`src/rtl/tick_sched_pkg.sv`:
```
`default_nettype none
// ============================================================================
// Module      : tick_sched_pkg
// Description : Shared types and helpers for the tick scheduler.
//               cfg_state_t  - configuration FSM state encoding
//               clamp_period - maps a zero period onto one
// Revision    : 1.0 - initial release
// ============================================================================
package tick_sched_pkg;

    typedef enum logic [0:0] {
        CFG_IDLE  = 1'b0,
        CFG_APPLY = 1'b1
    } cfg_state_t;

    // A zero period would make the terminal count underflow; treat it as 1.
    function automatic logic [31:0] clamp_period(input logic [31:0] period);
        return (period == 32'd0) ? 32'd1 : period;
    endfunction

endpackage
`default_nettype wire

```
`src/rtl/tick_channel.sv`:
```
`default_nettype none
// ============================================================================
// Module      : tick_channel
// Description : One programmable tick channel driven by the shared base tick.
//               Ports: clk_in, reset (sync, active high), base_tick (enable),
//               load/load_period/load_en (one-cycle reconfiguration),
//               tick_out (one-cycle pulse), clk_out (50% divided clock).
// Revision    : 1.0 - initial release
// ============================================================================
module tick_channel
    import tick_sched_pkg::*;
#(
    parameter int PW             = 16,
    parameter int DEFAULT_PERIOD = 1000
) (
    input  logic          clk_in,
    input  logic          reset,
    input  logic          base_tick,
    input  logic          load,
    input  logic [PW-1:0] load_period,
    input  logic          load_en,
    output logic          tick_out,
    output logic          clk_out
);

    localparam logic [PW-1:0] c_DEFAULT = PW'(clamp_period(32'(DEFAULT_PERIOD)));

    logic          r_en;
    logic [PW-1:0] r_period;
    logic [PW-1:0] r_cnt;
    logic          r_tick;
    logic          r_clk;
    logic          w_last;

    // period is never 0, so period-1 cannot wrap.
    assign w_last = (r_cnt == (r_period - PW'(1)));

    always_ff @(posedge clk_in) begin
        if (reset) begin
            r_en     <= 1'b0;
            r_period <= c_DEFAULT;
            r_cnt    <= '0;
            r_tick   <= 1'b0;
            r_clk    <= 1'b0;
        end else if (load) begin
            // A load takes priority over a coincident terminal count.
            r_en     <= load_en;
            r_period <= PW'(clamp_period(32'(load_period)));
            r_cnt    <= '0;
            r_tick   <= 1'b0;
            r_clk    <= 1'b0;
        end else if (!r_en) begin
            r_cnt  <= '0;
            r_tick <= 1'b0;
            r_clk  <= 1'b0;
        end else begin
            r_tick <= 1'b0;
            if (base_tick) begin
                if (w_last) begin
                    r_cnt  <= '0;
                    r_tick <= 1'b1;
                    r_clk  <= ~r_clk;
                end else begin
                    r_cnt <= r_cnt + PW'(1);
                end
            end
        end
    end

    assign tick_out = r_tick;
    assign clk_out  = r_clk;

endmodule
`default_nettype wire

```
`src/rtl/tick_scheduler.sv`:
```
`default_nettype none
// ============================================================================
// Module      : tick_scheduler
// Description : Shared prescaler feeding N_CH programmable tick channels.
//               Ports: clk_in, reset (sync, active high),
//               cfg_valid/cfg_ready/cfg_ch/cfg_period/cfg_en (config port),
//               base_tick (prescaler pulse), tick_out[N_CH], clk_out[N_CH].
// Revision    : 1.0 - initial release
// ============================================================================
module tick_scheduler
    import tick_sched_pkg::*;
#(
    parameter int N_CH           = 3,
    parameter int PRESCALE       = 100,
    parameter int PW             = 16,
    parameter int DEFAULT_PERIOD = 1000,
    parameter int CH_W           = (N_CH > 1) ? $clog2(N_CH) : 1
) (
    input  logic            clk_in,
    input  logic            reset,
    input  logic            cfg_valid,
    output logic            cfg_ready,
    input  logic [CH_W-1:0] cfg_ch,
    input  logic [PW-1:0]   cfg_period,
    input  logic            cfg_en,
    output logic            base_tick,
    output logic [N_CH-1:0] tick_out,
    output logic [N_CH-1:0] clk_out
);

    localparam int c_PRE_W = (PRESCALE > 1) ? $clog2(PRESCALE) : 1;

    logic [c_PRE_W-1:0] r_pre_cnt;
    logic               r_base_tick;
    cfg_state_t         r_state;
    logic               r_cfg_ready;
    logic [CH_W-1:0]    r_cfg_ch;
    logic [PW-1:0]      r_cfg_period;
    logic               r_cfg_en;
    logic [N_CH-1:0]    w_load;

    // Free-running prescaler; configuration never touches it.
    always_ff @(posedge clk_in) begin
        if (reset) begin
            r_pre_cnt   <= '0;
            r_base_tick <= 1'b0;
        end else begin
            r_base_tick <= (r_pre_cnt == c_PRE_W'(PRESCALE - 1));
            if (r_pre_cnt == c_PRE_W'(PRESCALE - 1)) begin
                r_pre_cnt <= '0;
            end else begin
                r_pre_cnt <= r_pre_cnt + c_PRE_W'(1);
            end
        end
    end

    // Configuration FSM: accept in IDLE, apply for exactly one cycle.
    always_ff @(posedge clk_in) begin
        if (reset) begin
            r_state      <= CFG_IDLE;
            r_cfg_ready  <= 1'b1;
            r_cfg_ch     <= '0;
            r_cfg_period <= '0;
            r_cfg_en     <= 1'b0;
        end else begin
            case (r_state)
                CFG_IDLE: begin
                    if (cfg_valid) begin
                        r_cfg_ch     <= cfg_ch;
                        r_cfg_period <= cfg_period;
                        r_cfg_en     <= cfg_en;
                        r_state      <= CFG_APPLY;
                        r_cfg_ready  <= 1'b0;
                    end
                end
                CFG_APPLY: begin
                    r_state     <= CFG_IDLE;
                    r_cfg_ready <= 1'b1;
                end
                default: begin
                    r_state     <= CFG_IDLE;
                    r_cfg_ready <= 1'b1;
                end
            endcase
        end
    end

    // An out-of-range channel index matches no channel, so the APPLY is a no-op.
    for (genvar i = 0; i < N_CH; i++) begin : g_ch
        assign w_load[i] = (r_state == CFG_APPLY) && (r_cfg_ch == CH_W'(i));

        tick_channel #(
            .PW            (PW),
            .DEFAULT_PERIOD(DEFAULT_PERIOD)
        ) u_channel (
            .clk_in     (clk_in),
            .reset      (reset),
            .base_tick  (r_base_tick),
            .load       (w_load[i]),
            .load_period(r_cfg_period),
            .load_en    (r_cfg_en),
            .tick_out   (tick_out[i]),
            .clk_out    (clk_out[i])
        );
    end

    assign base_tick = r_base_tick;
    assign cfg_ready = r_cfg_ready;

endmodule
`default_nettype wire

```
`config.mk`:
```
export PLATFORM = asap7
export DESIGN_NAME = tick_scheduler
export DESIGN_NICKNAME = d
export VERILOG_FILES = /design/src/rtl/tick_sched_pkg.sv /design/src/rtl/tick_channel.sv /design/src/rtl/tick_scheduler.sv
export SDC_FILE = /design/constraint.sdc
export NUM_CORES = 1
export LEC_CHECK = 0
export BUFFER_PORTS_ARGS = -buffer_cell BUFx2_ASAP7_75t_R
export CAP_MARGIN = 25
export CORE_MARGIN = 2
export CORE_UTILIZATION = 62
export CORNER = WC
export DETAILED_ROUTE_END_ITERATION = 10
export MAX_ROUTING_LAYER = M5
export PLACE_DENSITY = 0.8
export SLEW_MARGIN = 40
export SYNTH_ARGS = -nofsm -noshare
export SYNTH_HDL_FRONTEND = slang
export SYNTH_HIERARCHICAL = 1
export SYNTH_MINIMUM_KEEP_SIZE = 0
export SYNTH_SLANG_ARGS = --single-unit
```
`constraint.sdc`:
```
# times in ps, capacitances in fF
create_clock -name clk_in -period 600 [get_ports clk_in]
set_input_delay 30 -clock clk_in [delete_from_list [all_inputs] [get_ports clk_in]]
set_output_delay 30 -clock clk_in [all_outputs]
set_load 10 [all_outputs]
```
`asap7_excerpts/config.mk`:
```
# Some lines of asap7/config.mk
# A value set with ?= is a default, which the design's own settings replace.
export DONT_USE_CELLS          = *x1p*_ASAP7* *xp*_ASAP7*
export DONT_USE_CELLS          += SDF* ICG*
export MIN_ROUTING_LAYER       ?= M2
export MIN_CLK_ROUTING_LAYER   ?= M4
export MAX_ROUTING_LAYER       ?= M7
```
`asap7_excerpts/tech.lef`:
```
# Some lines of asap7/lef/asap7_tech_1x_201209.lef
LAYER M2
  TYPE ROUTING ;
  DIRECTION HORIZONTAL ;
  WIDTH 0.018 ;
  PITCH 0.045 0.036 ;
END M2
LAYER M3
  TYPE ROUTING ;
  DIRECTION VERTICAL ;
  PITCH 0.036 ;
  WIDTH 0.018 ;
END M3
LAYER M4
  TYPE ROUTING ;
  DIRECTION HORIZONTAL ;
  PITCH 0.048 ;
  WIDTH 0.024 ;
END M4
LAYER M5
  TYPE ROUTING ;
  DIRECTION VERTICAL ;
  PITCH 0.048 ;
  WIDTH 0.024 ;
END M5
LAYER M6
  TYPE ROUTING ;
  DIRECTION HORIZONTAL ;
  PITCH 0.064 ;
  WIDTH 0.032 ;
END M6
LAYER M7
  TYPE ROUTING ;
  DIRECTION VERTICAL ;
  PITCH 0.064 ;
  WIDTH 0.032 ;
  TYPE ROUTING ;
  DIRECTION VERTICAL ;
END M7
# Some lines of asap7/lef/asap7sc7p5t_28_R_1x_220121a.lef
SITE asap7sc7p5t
  CLASS CORE ;
  SIZE 0.054 BY 0.270 ;
END asap7sc7p5t
```
`asap7_excerpts/setRC.tcl`:
```
# Some lines of asap7/setRC.tcl
# Resistance in kohm and capacitance in fF, per um of wire. Final timing uses extracted values instead.
set_layer_rc -layer M2 -resistance 4.62311E-02 -capacitance 1.84542E-01
set_layer_rc -layer M3 -resistance 3.63251E-02 -capacitance 1.53955E-01
set_layer_rc -layer M4 -resistance 2.03083E-02 -capacitance 1.89434E-01
set_layer_rc -layer M5 -resistance 1.93005E-02 -capacitance 1.71593E-01
set_layer_rc -layer M6 -resistance 1.18619E-02 -capacitance 1.76146E-01
set_layer_rc -layer M7 -resistance 1.25311E-02 -capacitance 1.47030E-01
set_wire_rc -signal -resistance 3.23151E-02 -capacitance 1.73323E-01
set_wire_rc -clock -resistance 5.13971E-02 -capacitance 1.44549E-01
```
`asap7_excerpts/cells.lib`:
```
/* Excerpt of the cell library that the flow read, with its values unchanged. Cells: for some kinds
   of gate, the type with the most total area after synthesis of the first run. It also covers part
   of the worst setup path after synthesis of the first run. Some of that path's arcs have their
   delay table, with only the index points near the path's slews and loads. Where several tables fit
   an arc's edges, the slowest sets its delay; tables that set no delay on this path are left out.
   Further tables are examples, with their first few index points only. Units and nominal
   conditions, the same in each file, are given once. Everything else is left out. */
/* asap7/lib/NLDM/asap7sc7p5t_INVBUF_RVT_SS_nldm_220122.lib.gz */
library (asap7sc7p5t_INVBUF_RVT_SS_nldm_211120) {
  delay_model : table_lookup;
  capacitive_load_unit (1,ff);
  leakage_power_unit : "1pW";
  time_unit : "1ps";
  voltage_unit : "1V";
  input_threshold_pct_fall : 50;
  input_threshold_pct_rise : 50;
  nom_temperature : 100;
  nom_voltage : 0.63;
  output_threshold_pct_fall : 50;
  output_threshold_pct_rise : 50;
  slew_lower_threshold_pct_fall : 10;
  slew_lower_threshold_pct_rise : 10;
  slew_upper_threshold_pct_fall : 90;
  slew_upper_threshold_pct_rise : 90;
  operating_conditions (PVT_0P63V_100C) {
    process : 1;
    temperature : 100;
    voltage : 0.63;
  }
  lu_table_template (delay_template_7x7_x1) {
    variable_1 : input_net_transition;
    variable_2 : total_output_net_capacitance;
  }
  cell (INVx1_ASAP7_75t_R) {
    area : 0.04374;
    pin (Y) {
      direction : output;
      function : "!A";
      timing () {
        related_pin : "A";
        timing_sense : negative_unate;
        timing_type : combinational;
        cell_rise (delay_template_7x7_x1) {
          index_1 ("20, 40");
          index_2 ("11.52, 23.04, 46.08");
          values ( \
            "84.4857, 158.116, 305.027", \
            "92.0173, 165.379, 312.396" \
          );
        }
        cell_fall (delay_template_7x7_x1) {
          index_1 ("160, 320");
          index_2 ("1.44, 2.88");
          values ( \
            "43.8698, 60.0924", \
            "59.4999, 82.2933" \
          );
        }
      }
    }
    pin (A) {
      direction : input;
      capacitance : 0.578766;
    }
  }
}
/* asap7/lib/NLDM/asap7sc7p5t_SEQ_RVT_SS_nldm_220123.lib */
library (asap7sc7p5t_SEQ_RVT_SS_nldm_220123) {
  lu_table_template (delay_template_7x7) {
    variable_1 : input_net_transition;
    variable_2 : total_output_net_capacitance;
  }
  power_lut_template (passive_power_template_7x1) {
    variable_1 : input_transition_time;
  }
  cell (DFFHQNx1_ASAP7_75t_R) {
    area : 0.2916;
    leakage_power () {
      value : 3148.24;
    }
    pin (QN) {
      direction : output;
      function : "IQN";
      timing () {
        related_pin : "CLK";
        timing_sense : non_unate;
        timing_type : rising_edge;
        cell_fall (delay_template_7x7) {
          index_1 ("5, 10, 20");
          index_2 ("0.72, 1.44, 2.88");
          values ( \
            "68.9433, 77.2515, 90.3294", \
            "70.7562, 79.0601, 92.1511", \
            "74.375, 82.6789, 95.7604" \
          );
        }
      }
    }
    pin (CLK) {
      direction : input;
      capacitance : 0.446638;
      internal_power () {
        when : "(!D * !QN)";
        fall_power (passive_power_template_7x1) {
          index_1 ("5, 10");
          values ( \
            "0.451302, 0.449199" \
          );
        }
      }
    }
    pin (D) {
      direction : input;
      capacitance : 0.524726;
    }
    ff (IQN,IQNN) {
      clocked_on : "CLK";
      next_state : "!D";
    }
  }
}
/* asap7/lib/NLDM/asap7sc7p5t_SIMPLE_RVT_SS_nldm_211120.lib.gz */
library (asap7sc7p5t_SIMPLE_RVT_SS_nldm_211120) {
  lu_table_template (delay_template_7x7_x1) {
    variable_1 : input_net_transition;
    variable_2 : total_output_net_capacitance;
  }
  power_lut_template (power_template_7x7_x1) {
    variable_1 : input_transition_time;
    variable_2 : total_output_net_capacitance;
  }
  cell (AND2x4_ASAP7_75t_R) {
    area : 0.1458;
    pin (Y) {
      direction : output;
      function : "(A * B)";
      timing () {
        related_pin : "B";
        timing_sense : positive_unate;
        timing_type : combinational;
        cell_rise (delay_template_7x7_x1) {
          index_1 ("10, 20");
          index_2 ("2.88, 5.76");
          values ( \
            "28.371, 33.9928", \
            "31.7077, 37.3114" \
          );
        }
      }
    }
    pin (A) {
      direction : input;
      capacitance : 0.952813;
    }
    pin (B) {
      direction : input;
      capacitance : 0.914873;
    }
  }
  cell (NAND2x1_ASAP7_75t_R) {
    area : 0.08748;
    leakage_power () {
      value : 1019.9;
    }
    pin (Y) {
      direction : output;
      function : "(!A) + (!B)";
      internal_power () {
        related_pin : "B";
        rise_power (power_template_7x7_x1) {
          index_1 ("5, 10");
          index_2 ("0.72, 1.44, 2.88");
          values ( \
            "0.154834, 0.159677, 0.1632", \
            "0.148475, 0.154539, 0.158739" \
          );
        }
      }
    }
    pin (A) {
      direction : input;
      capacitance : 0.924899;
    }
    pin (B) {
      direction : input;
      capacitance : 0.924444;
    }
  }
  cell (OR5x1_ASAP7_75t_R) {
    area : 0.11664;
    pin (Y) {
      direction : output;
      function : "(A) + (B) + (C) + (D) + (E)";
      timing () {
        related_pin : "E";
        timing_sense : positive_unate;
        timing_type : combinational;
        cell_fall (delay_template_7x7_x1) {
          index_1 ("20, 40, 80, 160");
          index_2 ("1.44, 2.88, 5.76");
          values ( \
            "80.7947, 91.9709, 110.042", \
            "83.8743, 95.0801, 113.129", \
            "89.0235, 100.183, 118.266", \
            "95.5176, 107.078, 125.597" \
          );
        }
      }
    }
    pin (A) {
      direction : input;
      capacitance : 0.483058;
    }
    pin (B) {
      direction : input;
      capacitance : 0.434739;
    }
    pin (C) {
      direction : input;
      capacitance : 0.433194;
    }
    pin (D) {
      direction : input;
      capacitance : 0.434474;
    }
    pin (E) {
      direction : input;
      capacitance : 0.47167;
    }
  }
  cell (XNOR2x2_ASAP7_75t_R) {
    area : 0.16038;
    leakage_power () {
      value : 3279.96;
    }
    pin (Y) {
      direction : output;
      function : "(A * B) + (!A * !B)";
    }
    pin (A) {
      direction : input;
      capacitance : 0.902191;
    }
    pin (B) {
      direction : input;
      capacitance : 0.858791;
    }
  }
  cell (XOR2x2_ASAP7_75t_R) {
    area : 0.16038;
    pin (Y) {
      direction : output;
      function : "(A * !B) + (!A * B)";
      timing () {
        related_pin : "B";
        timing_sense : negative_unate;
        timing_type : combinational;
        when : "A";
        cell_rise (delay_template_7x7_x1) {
          index_1 ("20, 40");
          index_2 ("1.44, 2.88");
          values ( \
            "53.2917, 59.2748", \
            "59.9333, 65.8999" \
          );
        }
      }
    }
    pin (A) {
      direction : input;
      capacitance : 0.847255;
    }
    pin (B) {
      direction : input;
      capacitance : 0.901156;
    }
  }
}
```
== Word level (Yosys, flattened, before mapping) ==
Cells that the tools add are included.
Storage, ports and cells
  output and inout bits: 8
  logic and storage cells: 71
  bits of input ports: 22
  bits in registers: 134
Operators by class
  bitwise gates (word level): 8
  equality and inequality tests: 7
  mux-type cells: 11
  add/subtract/negate cells: 7
  reduce and logical (&&, ||, !) cells: 16
Operators by type and width (number)
  16-bit two-way mux: 4
  16-bit by 1-bit adder with 16-bit output, second input constant: 3
  16-bit equality test: 3
  16-bit by 1-bit subtractor with 16-bit output, second input constant: 3
  16-bit zero test: 1
  4-bit OR reduction: 3
  3-bit OR reduction: 3
  1-bit inverter: 8
  2-bit AND reduction: 4
  7-bit by 1-bit adder with 7-bit output, second input constant: 1
  7-bit equality test, second input constant: 1
  1-bit two-way mux: 5
  1-bit case mux with 2 select lines: 2
  1-bit logical AND: 3
  2-bit by 1-bit equality test with 1-bit output, second input constant: 1
  2-bit equality test, second input constant: 1
  2-bit zero test: 1
  2-bit inequality test, second input constant: 1
  2-bit OR reduction: 1

== Longest topological paths before layout ==
Gate-level depths: netlist of the first run.
  depth after elaboration: 3
  mapped depth: 9
  gate-level depth less buffers: 8

== Hierarchy ==
Netlist of the first run, hierarchy kept.
Modules (own cells, without submodules)
  tick_channel: area each 30.574 sq um, sequential area each 10.206 sq um, instances 3, cells each 228
  tick_scheduler: area each 18.794 sq um, sequential area each 8.456 sq um, instances 1, cells each 151

== Worst setup path before layout of the first run ==
Ideal clock, no wire load.
  path type: register to register
  start: register r_base_tick, in the netlist base_tick
  end: register g_ch[0].u_channel.r_cnt[15]
  arrival: 620.0 ps
  setup slack: -47.5 ps
  period minus slack after synthesis: 647.5 ps
  stages on the path, launching flop included: 9
  path buffers: 0
  path through: DFFHQNx1 INVx1 INVx1 OR5x1 OR3x1 OR5x1 OR3x1 XOR2x2 AND2x4
RTL lines
  start: declaration: line tick_scheduler.sv:34  | logic r_base_tick;
  start signal: assignment: line tick_scheduler.sv:48  | r_base_tick <= (r_pre_cnt == c_PRE_W'(PRESCALE - 1));
  end signal: assignment: line tick_channel.sv:64  | r_cnt <= r_cnt + PW'(1);
  end: declaration: line tick_channel.sv:30  | logic [PW-1:0] r_cnt;

== Worst setup path in the final report of the first run ==
  start: register g_ch[2].u_channel.r_period[0]
  end: register g_ch[2].u_channel.r_cnt[4]
On the way
  word-level cells in the longest chain between the ends: 3
RTL lines
  start: declaration: line tick_channel.sv:29  | logic [PW-1:0] r_period;
  start signal: assignment: line tick_channel.sv:41  | r_period <= c_DEFAULT;
  start signal: assignment: line tick_channel.sv:48  | r_period <= PW'(clamp_period(32'(load_period)));
  16-bit by 1-bit subtractor with 16-bit output: line tick_channel.sv:36  | assign w_last = (r_cnt == (r_period - PW'(1)));
  16-bit equality test: line tick_channel.sv:36
  16-bit two-way mux: line tick_channel.sv:59  | if (w_last) begin
  end signal: assignment: line tick_channel.sv:64
  end: declaration: line tick_channel.sv:30
No other way between the ends.
A chain may end at the register's enable or synchronous reset.

== Use of the excerpt's cells after synthesis of the first run ==
Instances and area
  DFFHQNx1: number 134, area 39.074 sq um
  NAND2x1: number 108, area 9.448 sq um
  XNOR2x2: number 50, area 8.019 sq um
  XOR2x2: number 31, area 4.972 sq um
  INVx1: number 61, area 2.668 sq um
  AND2x4: number 12, area 1.750 sq um
  OR5x1: number 13, area 1.516 sq um
  other types (26): number 426, area 43.069 sq um
  all cells: number 835, area 110.516 sq um

== Worst setup path after synthesis of the first run, arc by arc ==
Ideal clock, no wire load.
Start of the path
  path type: register to register
  clock arrival at the launching flip-flop: 0.0 ps
Arcs
  DFFHQNx1: arc CLK->QN, transitions rise->fall, input slew 0.0 ps, load 0.58 fF, arc delay 65.5 ps, arrival at the output 65.5 ps
  INVx1: arc A->Y, transitions fall->rise, input slew 28.7 ps, load 17.22 fF, arc delay 124.1 ps, arrival at the output 189.6 ps
  INVx1: arc A->Y, transitions rise->fall, input slew 246.5 ps, load 2.05 fF, arc delay 60.7 ps, arrival at the output 250.3 ps
  OR5x1: arc A->Y, transitions fall->fall, input slew 70.9 ps, load 1.44 fF, arc delay 79.6 ps, arrival at the output 329.9 ps
  OR3x1: arc C->Y, transitions fall->fall, input slew 34.8 ps, load 2.90 fF, arc delay 63.6 ps, arrival at the output 393.5 ps
  OR5x1: arc E->Y, transitions fall->fall, input slew 40.6 ps, load 2.42 fF, arc delay 91.6 ps, arrival at the output 485.0 ps
  OR3x1: arc C->Y, transitions fall->fall, input slew 44.6 ps, load 1.39 fF, arc delay 55.8 ps, arrival at the output 540.9 ps
  XOR2x2: arc B->Y, transitions fall->rise, input slew 26.4 ps, load 0.91 fF, arc delay 53.2 ps, arrival at the output 594.1 ps
  AND2x4: arc B->Y, transitions rise->rise, input slew 16.5 ps, load 0.52 fF, arc delay 26.0 ps, arrival at the output 620.0 ps
End of the path
  arrival: 620.0 ps
  data required time: 572.5 ps
  setup slack: -47.5 ps

==> run metrics, run 1 <==
Yosys top cell area share=around 35%; Seq cells post-synth=134; total global routing overflow=0; clock buffer count from CTS=17; Syn-to-layout area delta=10.3%; largest family of logic cells by synthesized area=simple AND/OR/NAND/NOR gates; top post-synthesis cells by area=DFFHQNx1, NAND2x1, XNOR2x2, OA211x2, XOR2x2; H-tree Lvls=4; Fmax achieved=1720 MHz; worst-case clock buffer depth=2; number of nets in the layout=~920; adder-cell share of the synthesized area=0%; vias in the first global route=between 6,000 and 7,000; Synth area leader=DFFHQNx1; worst skew pair latency=124 ps; final wirelength=between 1500 and 2000 um; RSZ-0062 raised after global routing=false; count leader, synth=DFFHQNx1; GP Congestion=about 0.62; Syn Nets=857; CP Data Arrival Time=between 600 and 700 ps; die area=~300 um2; Syn. warnings=35; Hold Path Class=input pin to register; first-pass GRT wire length=slightly above 3000 um; Setup Skew=8.27 ps; clock sink count=roughly 130; leakage power=between 1500 and 2000 nW; Yosys cell types=33; critical path class=register to register; initial core utilization=approximately 64%; Global Route Usage Sum=roughly a tenth; status=completed; largest net degree at the start of global routing=40; clock slew at reported path FFs=~24 ps; CP Launch Type=register; Final Hold Violating Endpoints=0; drt drc=0; Die W=around 17 um; Hold Path Cell Cnt=4; CP endpoint kind=register; root buffer cell=BUFx4; period utilisation layout=between 90 and 100%; max cap viols=0; initial DRC count=approximately 210; Inst Count DP=roughly 930; Row Count=between 40 and 50; Worst Path Required=slightly above 700 ps; Final HPWL DP=between 1000 and 1500 um; CTS tree=built; Post-Synthesis Cell Area=around 110 um2; maximum VDD drop=about 1700 uV; R2R depth=7; Simple-Gate Fraction of Synth Area=a little under a third; sequential area share after synthesis=a little over a third; Pins Over Slew Limit=0; Compound-Gate Fraction of Synth Area=12.8%; 1st-pass router iterations=4; vias per inst=7.14; final non-filler cell total=1,008; Max FO, Critical Path=16; Commonest cells post-synth=DFFHQNx1, NAND2x1, BUFx2, INVx1, OA211x2; CTS resizes=0; Worst Tran Pin Value=between 150 and 200 ps; Total Power=501 uW; cells after synthesis=835; Ant. Diodes=0; P per Cell Area=between 4000 and 5000 mW/mm2; fin crit period=about 580 ps; proportion of layout cells with a drive suffix above 1=43.5%; Setup violations, final=0; Final ANT Viol Nets=0; routed vias=7,193; slew margin rel.=44.8%; Core Footprint=172 um2; IO buf count=29; setup TNS=0 ps; main flop type after synthesis=DFFHQNx1; Ports=30; post-synthesis area per instance=roughly 0.13 um2; XOR/XNOR Fraction of Synth Area=about an eighth; WL/cell=about 1.9 um; Die Y-Extent=approximately 17 um; post-synthesis async set-or-reset flop share=0%
routing by layer:
metal | GRT usage (%) | vias to the layer above | routed length, um
M4 | 2.56 | 26 | 156
M2 | 16.0 | 3910 | 706
M1 | - | 2957 | -
M3 | 16.8 | 300 | 1020
M5 | 1.87 | 0 | 27
M6 | - | 0 | 0
M7 | - | - | 0
layout make-up:
class / instances / area, um2
tap: 96 / 2.80
multi-input combinational: 562 / 62.4
inverter: 61 / 2.70
timing repair buffer: 123 / 9.10
clock inverter: 10 / 1.18
fill: 788 / 50.2
clock buffer: 22 / 4.64
sequential: 134 / 39.1
kinds of logic after synthesis:
| logic type | after synthesis |
|---|---|
| AOI/OAI and AO/OA | 122 |
| xor gates and xnor gates | 84 |
| buffers and inverters | 139 |
| DFF | 134 |
| and+or+nand+nor | 356 |
worst max-delay path: stages, from the launching register on:
cell and delay (ps):
DFFHQNx1 100, AND5x2 91, AND4x1 61, XNOR2x2 56, OR4x1 54, OR4x1 77
OA21x2 79, AND2x4 49
per-stage QoR:
step | utilization, % | setup WS, ps | cell area, um2 | hold WS [ps]
2_1_floorplan | - | 20.6 | 111 | 24.8
3_3_place_gp | 65.4 | 38.2 | 113 | 81.4
3_5_place_dp | 65.4 | 27.4 | 113 | 85.3
4_1_cts | 70.7 | 19.9 | 122 | 2.62
5_1_grt | 70.8 | 0.458 | 122 | 0.0986
6_report | 70.8 | 18.3 | 122 | 8.51
power breakdown:
part	internal (mW)	switching [mW]	total [mW]
clock network	0.135	0.0906	0.226
logic	0.0276	0.0245	0.0533
registers	0.217	0.00523	0.222
state kept, by name (all words and copies together) (netlist names), 2 cells and up:
name / cells
r_cfg_period: 16
g_ch.u_channel/r_en: 3
r_cfg_ch: 2
g_ch.u_channel/tick_out: 3
r_pre_cnt: 7
g_ch.u_channel/clk_out: 3
g_ch.u_channel/r_period: 48
g_ch.u_channel/r_cnt: 48
layout by cell type, fill, tap and decap left out, types with 4 or more instances in the layout:
master	netlist	routed
OR4x1	29	29
AND4x1	18	18
BUFx2	67	119
BUFx10	0	17
AOI21x1	9	9
AO21x1	25	25
NAND2x1	108	108
OAI21x1	12	12
AND5x1	10	10
OA211x2	55	55
OR5x1	13	13
NOR3x1	4	4
DFFHQNx1	134	134
XOR2x2	31	31
OR3x1	30	30
AND2x2	21	21
NOR2x1	12	12
XNOR2x2	50	50
INVx1	61	59
AOI211x1	7	7
BUFx3	1	4
AND3x1	39	39
OA21x2	10	10
AND2x4	12	12
AND3x2	18	18
INVx5	0	4
OR2x2	33	33
final timing paths:
| check | from | end | slack, ps |
|---|---|---|---|
| worst min-delay path | cfg_ch[0] | r_cfg_ch[0] | 9 |
| worst min register to register | g_ch[1].u_channel/r_en | g_ch[1].u_channel/r_en | 103 |
| worst max-delay path | g_ch[2].u_channel/r_period[0] | g_ch[2].u_channel/r_cnt[4] | 18 |
| worst max register to register | g_ch[2].u_channel/r_period[0] | g_ch[2].u_channel/r_cnt[4] | 18 |
timing repair:
action | in CTS | in global routing
hold buffers | 44 | 1
setup buffers | 0 | 0
endpoints found under the hold margin | 31 | 1
Note: power is estimated with default switching activity, not from simulation.
==> run 2, diff against run 1 <==
--- a/config.mk
+++ b/config.mk
@@ -8,11 +8,12 @@
 export BUFFER_PORTS_ARGS = -buffer_cell BUFx2_ASAP7_75t_R
 export CAP_MARGIN = 25
 export CORE_MARGIN = 2
-export CORE_UTILIZATION = 62
+export CORE_UTILIZATION = 25
 export CORNER = WC
 export DETAILED_ROUTE_END_ITERATION = 10
 export MAX_ROUTING_LAYER = M5
-export PLACE_DENSITY = 0.8
+export PLACE_DENSITY = 0.39
+export SETUP_SLACK_MARGIN = 40.0
 export SLEW_MARGIN = 40
 export SYNTH_ARGS = -nofsm -noshare
 export SYNTH_HDL_FRONTEND = slang
==> run metrics, run 2 (synthesized netlist as in run 1, its figures left out) <==
clock slew at reported path FFs=23 ps (was 24 ps); drt drc=0 (unchanged); maximum VDD drop=1560 uV (was 1690 uV); first-pass GRT wire length=3550 um (was 3120 um); Fmax achieved=1830 MHz (was 1720 MHz); worst-case clock buffer depth=2 (unchanged); M2 WL=1010 um (was 706 um); Ant. Diodes=0 (unchanged); WL/cell=2.05 um (was 1.89 um); Final HPWL DP=1630 um (was 1370 um); slew margin rel.=45.7% (was 44.8%); Flop pwr share=44.1% (was 44.4%); utilization after layout=29.1% (was 70.8%); leakage power=1730 nW (was 1640 nW); Hold Path Cell Cnt=3 (was 4); CP Launch Type=register (unchanged); Net Sw Frac=23.7% (was 24.0%); M3 WL=1110 um (was 1020 um); Final Hold Violating Endpoints=0 (unchanged); CP Data Arrival Time=665 ps (was 698 ps); clock buffer count from CTS=17 (unchanged); placed cell area=115 um2 (was 113 um2); Worst Path Required=720 ps (was 716 ps); vias per inst=6.47 (was 7.14); number of nets in the layout=961 (was 921); top flop regs=g_ch.u_channel/r_cnt: 48 flops, g_ch.u_channel/r_period: 48 flops, r_cfg_period: 16 flops (unchanged); period utilisation layout=90.9% (was 97.0%); vias in the first global route=6,794 (was 6,838); Core Footprint=436 um2 (was 172 um2); IO buf count=29 (unchanged); fill cell count=1,991 (was 788); setup TNS=0 ps (unchanged); Max FO, Critical Path=8 (was 16); hold_sp=reset (was cfg_ch[0]); critical path class=register to register (unchanged); Global Route Usage Sum=5.86% (was 10.0%); commonest non-fill, non-tap cell in the layout=BUFx2 (was DFFHQNx1); Die W=25.0 um (was 17.4 um); Setup Skew=7.81 ps (was 8.27 ps); R2R setup slack=55 ps (was 18 ps); fin crit period=545 ps (was 582 ps); P_int=383 uW (was 379 uW); R2R Path Start=g_ch[0].u_channel/r_period[1] (was g_ch[2].u_channel/r_period[0]); Row Count=77 (was 48); Worst Tran Pin Value=174 ps (was 177 ps); routed vias=7,155 (was 7,193); max cap viols=0 (unchanged); root buffer cell=BUFx4 (unchanged); largest net degree at the start of global routing=40 (unchanged); Ports=30 (unchanged); P per Cell Area=3970 mW/mm2 (was 4110 mW/mm2); R2R depth=8 (was 7); Setup violations, final=0 (unchanged); Die Y-Extent=25.0 um (was 17.4 um); R2R Path End=g_ch[0].u_channel/r_cnt[4] (was g_ch[2].u_channel/r_cnt[4]); worst skew pair latency=127 ps (was 124 ps); CP endpoint kind=register (unchanged); clock sink count=134 (unchanged); status=completed (unchanged); H-tree Lvls=4 (unchanged); RSZ-0062 raised after global routing=false (unchanged); Final ANT Viol Nets=0 (unchanged); final instance area=127 um2 (was 122 um2); Hold Path Class=input pin to register (unchanged); Psw=119 uW (was 120 uW); Comb power frac=11.4% (was 10.6%); CP startpoint=g_ch[0].u_channel/r_period[1] (was g_ch[2].u_channel/r_period[0]); GP Congestion=0.583 (was 0.619); Syn-to-layout area delta=14.7% (was 10.3%); die area=626 um2 (was 301 um2); hold worst-path end=g_ch[0].u_channel/r_en (was r_cfg_ch[0]); 1st-pass router iterations=4 (unchanged); total global routing overflow=0 (unchanged); proportion of layout cells with a drive suffix above 1=46.2% (was 43.5%); M4 WL=110 um (was 156 um); Clock power frac=44.4% (was 45.0%); most frequent cells in the layout=BUFx2, DFFHQNx1, NAND2x1, INVx1, OA211x2 (was DFFHQNx1, BUFx2, NAND2x1, INVx1, OA211x2); final wirelength=2270 um (was 1910 um); Pins Over Slew Limit=0 (unchanged); initial core utilization=25.4% (was 64.2%); initial DRC count=151 (was 207); CTS tree=built (unchanged)
-- run 2: metal layers --
metal | part of all wire (%) | GRT usage (%) | vias up
M1 | - | - | 3042
M2 | 44 | 10.3 | 3909
M3 | 49 | 8.88 | 179
M4 | 4.8 | 1.37 | 25
M5 | 1.9 | 1.36 | 0
M6 | 0 | - | 0
M7 | 0 | - | -
-- run 2: how the worst max path moves through the flow --
stage                                  end  slack, ps  depth (start not counted)
6_report        g_ch[0].u_channel/r_cnt[4]         55                          8
4_1_cts        g_ch[2].u_channel/r_cnt[11]         41                          7
5_1_grt         g_ch[0].u_channel/r_cnt[4]         40                          8
2_1_floorplan  g_ch[0].u_channel/r_cnt[15]         41                          7
3_3_place_gp    g_ch[1].u_channel/r_cnt[0]         39                          8
3_5_place_dp    g_ch[0].u_channel/r_cnt[4]         37                          8
-- run 2: metrics by stage --
step | instances | power [mW] | setup WS (ps) | hold WS (ps)
3_5_place_dp | 995 | 0.280 | 37.0 | 82.6
6_report | 1106 | 0.503 | 54.7 | 8.58
5_1_grt | 1106 | 0.519 | 39.9 | 7.54
3_3_place_gp | 989 | 0.279 | 39.1 | 83.6
2_1_floorplan | 835 | 0.274 | 41.0 | 24.8
4_1_cts | 1091 | 0.508 | 40.6 | 4.95
-- run 2: critical path, cell delays in order (launching register included) --
cell and delay, ps:
DFFHQNx1 84, BUFx2 47, AND4x1 50, XNOR2x2 54, AND2x2 29, OR5x1 74, OR4x1 83, OA21x2 72
AND2x4 42
-- run 2: cell type report --
| type | count | area (um2) | area share (%) |
|---|---|---|---|
| Inverter | 61 | 2.77 | 2.19 |
| Sequential cell | 134 | 39.1 | 30.8 |
| Timing Repair Buffer | 160 | 12.2 | 9.60 |
| Clock inverter | 8 | 0.671 | 0.529 |
| Multi-Input combinational cell | 565 | 62.7 | 49.5 |
| Tap cell | 154 | 4.49 | 3.54 |
| Clock buffer | 24 | 4.81 | 3.80 |
-- run 2: what timing repair did --
action                                 4_1_cts  5_1_grt
endpoints found under the hold margin       28        0
setup endpoints to repair                   34       32
hold buffers                                61        0
gates resized for setup                      0        1
cloned                                       3        0
pin swaps                                    0        2
setup buffers                                0       15
-- run 2: power by group through the flow --
stage	Combinational, mW	Sequential (mW)	Clock [mW]
3_5_place_dp	0.0508	0.229	0
2_1_floorplan	0.0438	0.230	0
4_1_cts	0.0571	0.222	0.229
3_3_place_gp	0.0504	0.229	0
6_report	0.0576	0.222	0.224
5_1_grt	0.0609	0.222	0.236
==> run 3, diff against run 2 <==
--- a/config.mk
+++ b/config.mk
@@ -5,12 +5,12 @@
 export SDC_FILE = /design/constraint.sdc
 export NUM_CORES = 1
 export LEC_CHECK = 0
-export BUFFER_PORTS_ARGS = -buffer_cell BUFx2_ASAP7_75t_R
 export CAP_MARGIN = 25
 export CORE_MARGIN = 2
 export CORE_UTILIZATION = 25
 export CORNER = WC
 export DETAILED_ROUTE_END_ITERATION = 10
+export DONT_BUFFER_PORTS = 1
 export MAX_ROUTING_LAYER = M5
 export PLACE_DENSITY = 0.39
 export SETUP_SLACK_MARGIN = 40.0
==> run metrics, run 3 (synthesized netlist as in run 1, its figures left out) <==
fin crit period=544 ps (was 545 ps); final wirelength=2300 um (was 2270 um); M3 WL=1110 um (about the same); initial core utilization=25.4% (unchanged); 1st-pass router iterations=4 (unchanged); Fmax achieved=1840 MHz (was 1830 MHz); Worst Path Required=718 ps (was 720 ps); Setup Skew=9.21 ps (was 7.81 ps); slew margin rel.=45.7% (about the same); clock buffer count from CTS=17 (unchanged); maximum VDD drop=1420 uV (was 1560 uV); total global routing overflow=0 (unchanged); proportion of layout cells with a drive suffix above 1=46.4% (was 46.2%); placed cell area=114 um2 (was 115 um2); Worst path max stage delay=84 ps (about the same); fill cell count=1,978 (was 1,991); final instance area=128 um2 (was 127 um2); vias per inst=6.60 (was 6.47); die area=626 um2 (unchanged); Worst Tran Pin Value=174 ps (about the same); CTS tree=built (unchanged); clock sink count=134 (unchanged); CP Data Arrival Time=662 ps (was 665 ps); routed vias=7,305 (was 7,155); utilization after layout=29.4% (was 29.1%); P per Cell Area=4140 mW/mm2 (was 3970 mW/mm2); GP Congestion=0.572 (was 0.583); CP max stage cell=DFFHQNx1 (unchanged); Final HPWL DP=1600 um (was 1630 um); drt drc=0 (unchanged); Global Route Usage Sum=5.92% (was 5.86%); Max FO, Critical Path=8 (unchanged); Die Y-Extent=25.0 um (unchanged); Hold Path Cell Cnt=5 (was 3); critical path class=register to register (unchanged); number of nets in the layout=963 (was 961); Row Count=77 (unchanged); Cell Chain, Critical Path=BUFx2 -> AND4x1 -> XNOR2x2 -> AND2x2 -> OR5x1 -> OR4x1 -> OA21x2 -> AND2x4 (unchanged); period utilisation layout=90.6% (was 90.9%); Final ANT Viol Nets=0 (unchanged); Total Power=531 uW (was 503 uW); RSZ-0062 raised after global routing=false (unchanged); max cap viols=0 (unchanged); leakage power=1770 nW (was 1730 nW); most frequent cells in the layout=BUFx2, DFFHQNx1, NAND2x1, INVx1, OA211x2 (unchanged); CP Launch Type=register (unchanged); IO buf count=0 (was 29); M4 WL=110 um (unchanged); clock slew at reported path FFs=23 ps (about the same); initial DRC count=198 (was 151); first-pass GRT wire length=3600 um (was 3550 um); M2 WL=1030 um (was 1010 um); Setup violations, final=0 (unchanged); Die W=25.0 um (unchanged); root buffer cell=BUFx4 (unchanged); vias in the first global route=6,955 (was 6,794); Pins Over Slew Limit=0 (unchanged); Ports=30 (unchanged); CP endpoint kind=register (unchanged); commonest non-fill, non-tap cell in the layout=BUFx2 (unchanged); worst skew pair latency=128 ps (was 127 ps); Ant. Diodes=0 (unchanged); Core Footprint=436 um2 (unchanged); top flop regs=g_ch.u_channel/r_cnt: 48 flops, g_ch.u_channel/r_period: 48 flops, r_cfg_period: 16 flops (unchanged); setup TNS=0 ps (unchanged); R2R depth=8 (unchanged); Final Hold Violating Endpoints=0 (unchanged); H-tree Lvls=4 (unchanged); largest net degree at the start of global routing=29 (was 40); worst-case clock buffer depth=2 (unchanged); status=completed (unchanged); Hold Path Class=input pin to register (unchanged); WL/cell=2.08 um (was 2.05 um); Syn-to-layout area delta=16.0% (was 14.7%)
==> run 3: final timing paths <==
kind / from / endpoint / slack [ps]
hold / removal: reset / g_ch[2].u_channel/tick_out / 6
hold reg to reg: g_ch[0].u_channel/r_en / g_ch[0].u_channel/r_en / 104
setup / recovery: g_ch[1].u_channel/r_period[3] / g_ch[1].u_channel/r_cnt[0] / 56
setup reg to reg: g_ch[1].u_channel/r_period[3] / g_ch[1].u_channel/r_cnt[0] / 56
==> run 3: worst max-delay path, delay by kind of cell (launching register included) <==
family / cells / cell delay [ps]
compound gates: 1 / 71
xor+xnor: 1 / 54
buf+inv: 1 / 44
flops: 1 / 84
simple gates: 5 / 279
==> run 3: through the flow <==
stage	cells	hold slack [ps]	setup slack (ps)
2_1_floorplan	835	24.8	41.0
3_3_place_gp	960	32.2	31.1
3_5_place_dp	970	29.6	27.1
4_1_cts	1094	1.75	41.2
5_1_grt	1107	0.332	40.2
6_report	1107	6.03	56.4
==> run 3: repair_timing <==
item	4_1_cts	5_1_grt
setup buffers	5	12
pin swaps	2	1
setup endpoints to repair	48	18
hold buffers	85	1
gates cloned	3	0
endpoints found under the hold margin	134	1
==> run 3: report_power, final <==
part           switching (mW)  leakage, nW  internal [mW]  total [mW]
sequential            0.00474          361          0.217       0.222
combinational          0.0265         1280         0.0305      0.0583
clock                  0.0886          128          0.162       0.250
total                   0.120         1770          0.409       0.531
==> run 3: area by class of cell <==
cell class | count | area, um2 | share of cell area [%]
multi-input cells | 565 | 62.7 | 49.0
well taps | 154 | 4.49 | 3.50
repair buffers | 162 | 12.7 | 9.87
flip-flops and latches | 134 | 39.1 | 30.5
inverters | 61 | 2.78 | 2.17
clock inverters | 5 | 0.671 | 0.523
clock buffers | 26 | 5.74 | 4.48
==> run 3: per-layer routing <==
metal | track usage (%) | share of wire (%) | vias to the layer above
M7 | - | 0 | -
M6 | - | 0 | 0
M5 | 1.32 | 2.0 | 0
M4 | 1.38 | 4.8 | 25
M3 | 9.06 | 48 | 184
M2 | 10.3 | 45 | 4049
M1 | - | - | 3047
